<file path="src/rtl/tx_pkg.sv">
// Shared definitions for the framed parallel-in/serial-out transmitter.
//   tx_state_t : frame sequencing states
//   *_LEVEL    : serial line levels for idle, start and stop bits
//   line_level : serial line level for a given state and current data bit
package tx_pkg;

  typedef enum logic [1:0] {
    IDLE,
    START,
    DATA,
    STOP
  } tx_state_t;

  localparam logic IDLE_LEVEL  = 1'b1;
  localparam logic START_LEVEL = 1'b0;
  localparam logic STOP_LEVEL  = 1'b1;

  function automatic logic line_level(input tx_state_t state, input logic data_bit);
    logic level;
    level = IDLE_LEVEL;
    unique case (state)
      IDLE:    level = IDLE_LEVEL;
      START:   level = START_LEVEL;
      DATA:    level = data_bit;
      STOP:    level = STOP_LEVEL;
      default: level = IDLE_LEVEL;
    endcase
    return level;
  endfunction

endpackage

</file>
<file path="src/rtl/bit_tick_gen.sv">
// Bit-period timer for the serial transmitter.
//   clk     : clock, counts on posedge
//   reset_n : asynchronous active-low reset
//   clear   : hold the counter at zero (used while the line is idle)
//   tick    : high on the last cycle of each CLKS_PER_BIT-cycle bit period
module bit_tick_gen #(
  parameter int unsigned CLKS_PER_BIT = 4
) (
  input  logic clk,
  input  logic reset_n,
  input  logic clear,
  output logic tick
);

  localparam int unsigned CNT_W = (CLKS_PER_BIT > 1) ? $clog2(CLKS_PER_BIT) : 1;
  localparam logic [CNT_W-1:0] LAST_CNT = CNT_W'(CLKS_PER_BIT - 1);

  logic [CNT_W-1:0] cnt_q, cnt_d;

  assign tick = (cnt_q == LAST_CNT);

  // Wrapping at LAST_CNT keeps the counter inside its width for any CLKS_PER_BIT.
  always_comb begin
    cnt_d = cnt_q;
    if (clear || tick) begin
      cnt_d = '0;
    end else begin
      cnt_d = cnt_q + CNT_W'(1);
    end
  end

  always_ff @(posedge clk or negedge reset_n) begin
    if (!reset_n) begin
      cnt_q <= '0;
    end else begin
      cnt_q <= cnt_d;
    end
  end

endmodule

</file>
<file path="src/rtl/piso_serial_tx.sv">
// Framed parallel-in/serial-out transmitter.
// Sends each accepted word as: start bit (0), DATA_W data bits, stop bit (1), every bit held
// for CLKS_PER_BIT cycles. All outputs come straight from flops.
//   clk     : clock
//   reset_n : asynchronous active-low reset; aborts any frame in progress
//   d_in    : parallel word, latched on accept (d_valid && d_ready)
//   d_valid : producer has a word on d_in
//   d_ready : transmitter idle and able to accept a word
//   q_out   : serial line, idles high
//   busy    : frame in progress
//   done    : one-cycle pulse in the first idle cycle after a stop bit
module piso_serial_tx
  import tx_pkg::*;
#(
  parameter int unsigned DATA_W       = 8,
  parameter int unsigned CLKS_PER_BIT = 4,
  parameter bit          LSB_FIRST    = 1'b1
) (
  input  logic              clk,
  input  logic              reset_n,
  input  logic [DATA_W-1:0] d_in,
  input  logic              d_valid,
  output logic              d_ready,
  output logic              q_out,
  output logic              busy,
  output logic              done
);

  localparam int unsigned BIT_W = (DATA_W > 1) ? $clog2(DATA_W) : 1;
  localparam logic [BIT_W-1:0] LAST_BIT = BIT_W'(DATA_W - 1);

  tx_state_t         state_q, state_d;
  logic [DATA_W-1:0] shift_q, shift_d;
  logic [BIT_W-1:0]  bit_idx_q, bit_idx_d;
  logic              q_out_q, q_out_d;
  logic              d_ready_q, d_ready_d;
  logic              busy_q, busy_d;
  logic              done_q, done_d;
  logic              tick;
  logic              data_bit;

  bit_tick_gen #(
    .CLKS_PER_BIT (CLKS_PER_BIT)
  ) u_bit_tick_gen (
    .clk     (clk),
    .reset_n (reset_n),
    .clear   (state_q == IDLE),
    .tick    (tick)
  );

  always_comb begin
    state_d   = state_q;
    shift_d   = shift_q;
    bit_idx_d = bit_idx_q;
    unique case (state_q)
      IDLE: begin
        if (d_valid && d_ready_q) begin
          state_d   = START;
          shift_d   = d_in;
          bit_idx_d = '0;
        end
      end
      START: begin
        if (tick) begin
          state_d = DATA;
        end
      end
      DATA: begin
        if (tick) begin
          if (bit_idx_q == LAST_BIT) begin
            state_d = STOP;
          end else begin
            bit_idx_d = bit_idx_q + BIT_W'(1);
            shift_d   = LSB_FIRST ? (shift_q >> 1) : (shift_q << 1);
          end
        end
      end
      STOP: begin
        if (tick) begin
          state_d = IDLE;
        end
      end
      default: state_d = IDLE;
    endcase
  end

  // Outputs are registered from next-state values so the line changes on the same edge as
  // the state, keeping frame timing exact while still driving outputs from flops.
  always_comb begin
    data_bit  = LSB_FIRST ? shift_d[0] : shift_d[DATA_W-1];
    q_out_d   = line_level(state_d, data_bit);
    d_ready_d = (state_d == IDLE);
    busy_d    = (state_d != IDLE);
    done_d    = (state_q == STOP) && (state_d == IDLE);
  end

  always_ff @(posedge clk or negedge reset_n) begin
    if (!reset_n) begin
      state_q   <= IDLE;
      shift_q   <= '0;
      bit_idx_q <= '0;
      q_out_q   <= IDLE_LEVEL;
      d_ready_q <= 1'b1;
      busy_q    <= 1'b0;
      done_q    <= 1'b0;
    end else begin
      state_q   <= state_d;
      shift_q   <= shift_d;
      bit_idx_q <= bit_idx_d;
      q_out_q   <= q_out_d;
      d_ready_q <= d_ready_d;
      busy_q    <= busy_d;
      done_q    <= done_d;
    end
  end

  assign q_out   = q_out_q;
  assign d_ready = d_ready_q;
  assign busy    = busy_q;
  assign done    = done_q;

endmodule

</file>
<file path="config.mk">
export PLATFORM = ihp-sg13g2
export DESIGN_NAME = piso_serial_tx
export DESIGN_NICKNAME = d
export VERILOG_FILES = /design/src/rtl/tx_pkg.sv /design/src/rtl/bit_tick_gen.sv /design/src/rtl/piso_serial_tx.sv
export SDC_FILE = /design/constraint.sdc
export NUM_CORES = 1
export LEC_CHECK = 0
export BUFFER_PORTS_ARGS = -buffer_cell sg13g2_buf_2
export CAP_MARGIN = 0
export CORE_AREA = 22 22 85 88
export DETAILED_ROUTE_END_ITERATION = 8
export DIE_AREA = 0 0 107 110
export HOLD_SLACK_MARGIN = 0.08
export PLACE_DENSITY = 0.59
export SLEW_MARGIN = 20
export SYNTH_ARGS = -nofsm -noshare
export SYNTH_HDL_FRONTEND = slang
export SYNTH_SLANG_ARGS = --single-unit
</file>
<file path="constraint.sdc">
create_clock -name clk -period 2.4 [get_ports clk]
set_input_delay 0.36 -clock clk [delete_from_list [all_inputs] [get_ports clk]]
set_output_delay 0.36 -clock clk [all_outputs]
set_load 0.01 [all_outputs]
</file>
==> metrics.txt <==
Inserted Clock Buffers 5; Synth Register Bits 19; largest family of logic cells by synthesized area simple AND/OR/NAND/NOR gates; wire per inst 22.6 µm; CP Class flip-flop to flip-flop; endpoint type of the worst setup path flip-flop; cells resized by post-CTS repair 0; worst clock skew 0.000913 ns; post-synthesis sequential area ratio 62.1%; pwr/cell area 590 nW/µm²; fmax 917 MHz; TNS Setup 0 ns; worst stage delay on the critical path 0.24 ns; Congestion Overflow GR 0; XOR/XNOR Fraction of Synth Area 2.91%; status finished, final reports clean; routed wl Metal3 1.02 mm; Ports 15; total of max-cap violations 0; final setup vio count 0; Final Core Density 42.0%; post-synth top area share 62.1%; CP max FO 8; Slew Limit Headroom 89.8%; Initial Utilization 37.1%; worst slew pin tran 0.256 ns; Unique masters post-synth 24; Synth top cells by count 19 x dfrbpq_1, 16 x nand2_1, 7 x a22oi_1, 7 x nor2_1, 6 x inv_1; tap cell count 0; Post-DP HPWL 1.82 mm; Hold Crit Start shift_q[4]; drt first pass iters 4; Tmin final 1.09 ns; DRT iter0 DRCs 43; die width 107 µm; post-synthesis compound-gate area fraction 9.43%; main flop type after synthesis dfrbpq_1; endpoints failing hold 0; Max stage delay cell, worst path dfrbpq_1; Total GRT Usage 3.29%; WL Metal4 3 µm; Design Area, Final 1700 µm²; Synth area leader dfrbpq_1; Site Rows 17; final period utilization 45.5%; flip-flop and latch area 931 µm²; final wirelength 2.33 mm; CTS Sinks 19; height of the die 110 µm; via density per instance 5.60; Max VDD drop 0.00279 V; crit path DAT 1.17 ns; global-route wire length before repair 3.93 mm; Post-CTS Repair Setup Buffers 0; YS warnings 1; P&R area growth vs syn 13.3%; placer congestion estimate 0.495; Largest delay share family, worst path simple AND/OR/NAND/NOR gates; Max clock buf depth 2; crit path launch state_q[0]; vias in the first global route 632; required time worst endpoint 2.48 ns; cell with the most instances after synthesis dfrbpq_1; Clk Tree Root Cell buf_2; crit start category flip-flop; synth top area cells dfrbpq_1 62%, nand2_1 7.7%, a22oi_1 5.1%; CP bufs+invs 1; core box area 4040 µm²; syn_area_per_cell 18.7 µm²; Die ar. 11,800 µm²; Fill cells 258; n_diodes 0; via count 577; Clock Latency Late Sink 0.19 ns; synthesized area 1500 µm²; area of the multi-input gates 528 µm²; worst-path cell chain nand2b_2 -> nor3_2 -> buf_1 -> nor2_2 -> mux2_2; final net count 115; leakage dissipation 152 nW; cell count after synthesis 80; DP Area 1650 µm²; simple-gate share of the synthesized area 20.3%; largest net degree at the start of global routing 9; max-slew violations 0; Post-CTS Hold Fix Bufs 0; RR Startpoint state_q[0]; max-fanout violation count 0; RSZ-0062 raised after global routing false; post-synthesis mux area share 2.54%; Final ANT Viol Nets 0; Clock transition at path regs 0.05 ns; Metal2 wire length 1.31 mm; CTS tree done; initial antenna violation count 0; HP Class flip-flop to flip-flop; Port Buffer Count 14; share of cells above drive strength 1 25.2%; DRC 0; H-tree level count 2; post-synth net total 91
sequential cells by signal (all words and copies together), names as in the netlist:
signal	flops
u_bit_tick_gen.cnt_q	2
q_out	1
busy	1
state_q	2
d_ready	1
bit_idx_q	3
shift_q	8
done	1
worst min-delay path, cell delays in order, from the launching register on:
cell and delay, ns:
dfrbpq_1 0.19, nand2_1 0.03, nand2_1 0.04
power by group:
group | internal, mW | total [mW] | switching, mW
registers | 0.619 | 0.677 | 0.0578
clock network | 0.0425 | 0.106 | 0.0635
logic | 0.104 | 0.219 | 0.116
total | 0.765 | 1.00 | 0.237
logic make-up after synthesis:
| logic type | after synthesis |
|---|---|
| compound gates | 13 |
| xor+xnor | 3 |
| buf+inv | 7 |
| flops | 19 |
| mux | 2 |
| simple gates | 36 |
final timing paths:
check / slack, ns / to / depth (start not counted)
setup reg to reg: 1.31 / bit_idx_q[0] / 5
max in group asynchronous: 1.75 / shift_q[4] / 2
hold / removal: 0.29 / shift_q[4] / 2
min in group asynchronous: 0.36 / bit_idx_q[1] / 1
setup / recovery: 1.31 / bit_idx_q[0] / 5
hold reg to reg: 0.29 / shift_q[4] / 2
per-layer routing:
metal   share of wire [%]  track usage [%]  vias to the layer above
Metal5                  0                0                        -
Metal4               0.13                0                        0
Metal3                 44             5.03                        2
Metal2                 56             8.50                      248
Metal1                  -                -                      327
layout make-up:
class,instances,area share [%]
clock inverters,1,0.321
inverters,6,1.92
clock buffers,5,2.67
flip-flops and latches,19,54.8
repair buffers,18,9.19
multi-input cells,54,31.1
layout by cell type, fill, tap and decap left out, drive strengths merged:
| cell type | count |
|---|---|
| a221oi | 1 |
| nor3 | 2 |
| a21oi | 2 |
| xor2 | 1 |
| nor2b | 2 |
| nand2b | 3 |
| nand3 | 2 |
| dfrbpq | 19 |
| mux2 | 2 |
| buf | 23 |
| and2 | 1 |
| o21ai | 3 |
| and3 | 1 |
| nand2 | 17 |
| a22oi | 7 |
| inv | 7 |
| xnor2 | 2 |
| nor2 | 8 |
stage by stage:
step / total power, mW / instances / hold slack, ns / setup slack, ns
floorplan: 0.830 / 80 / 0.267 / 1.42
global placement: 0.901 / 97 / 0.279 / 1.27
detailed placement: 0.908 / 97 / 0.280 / 1.24
CTS: 1.01 / 103 / 0.296 / 1.31
global route: 1.06 / 103 / 0.312 / 1.23
finish: 1.00 / 103 / 0.294 / 1.31
Note: power is estimated with default switching activity, not from simulation.
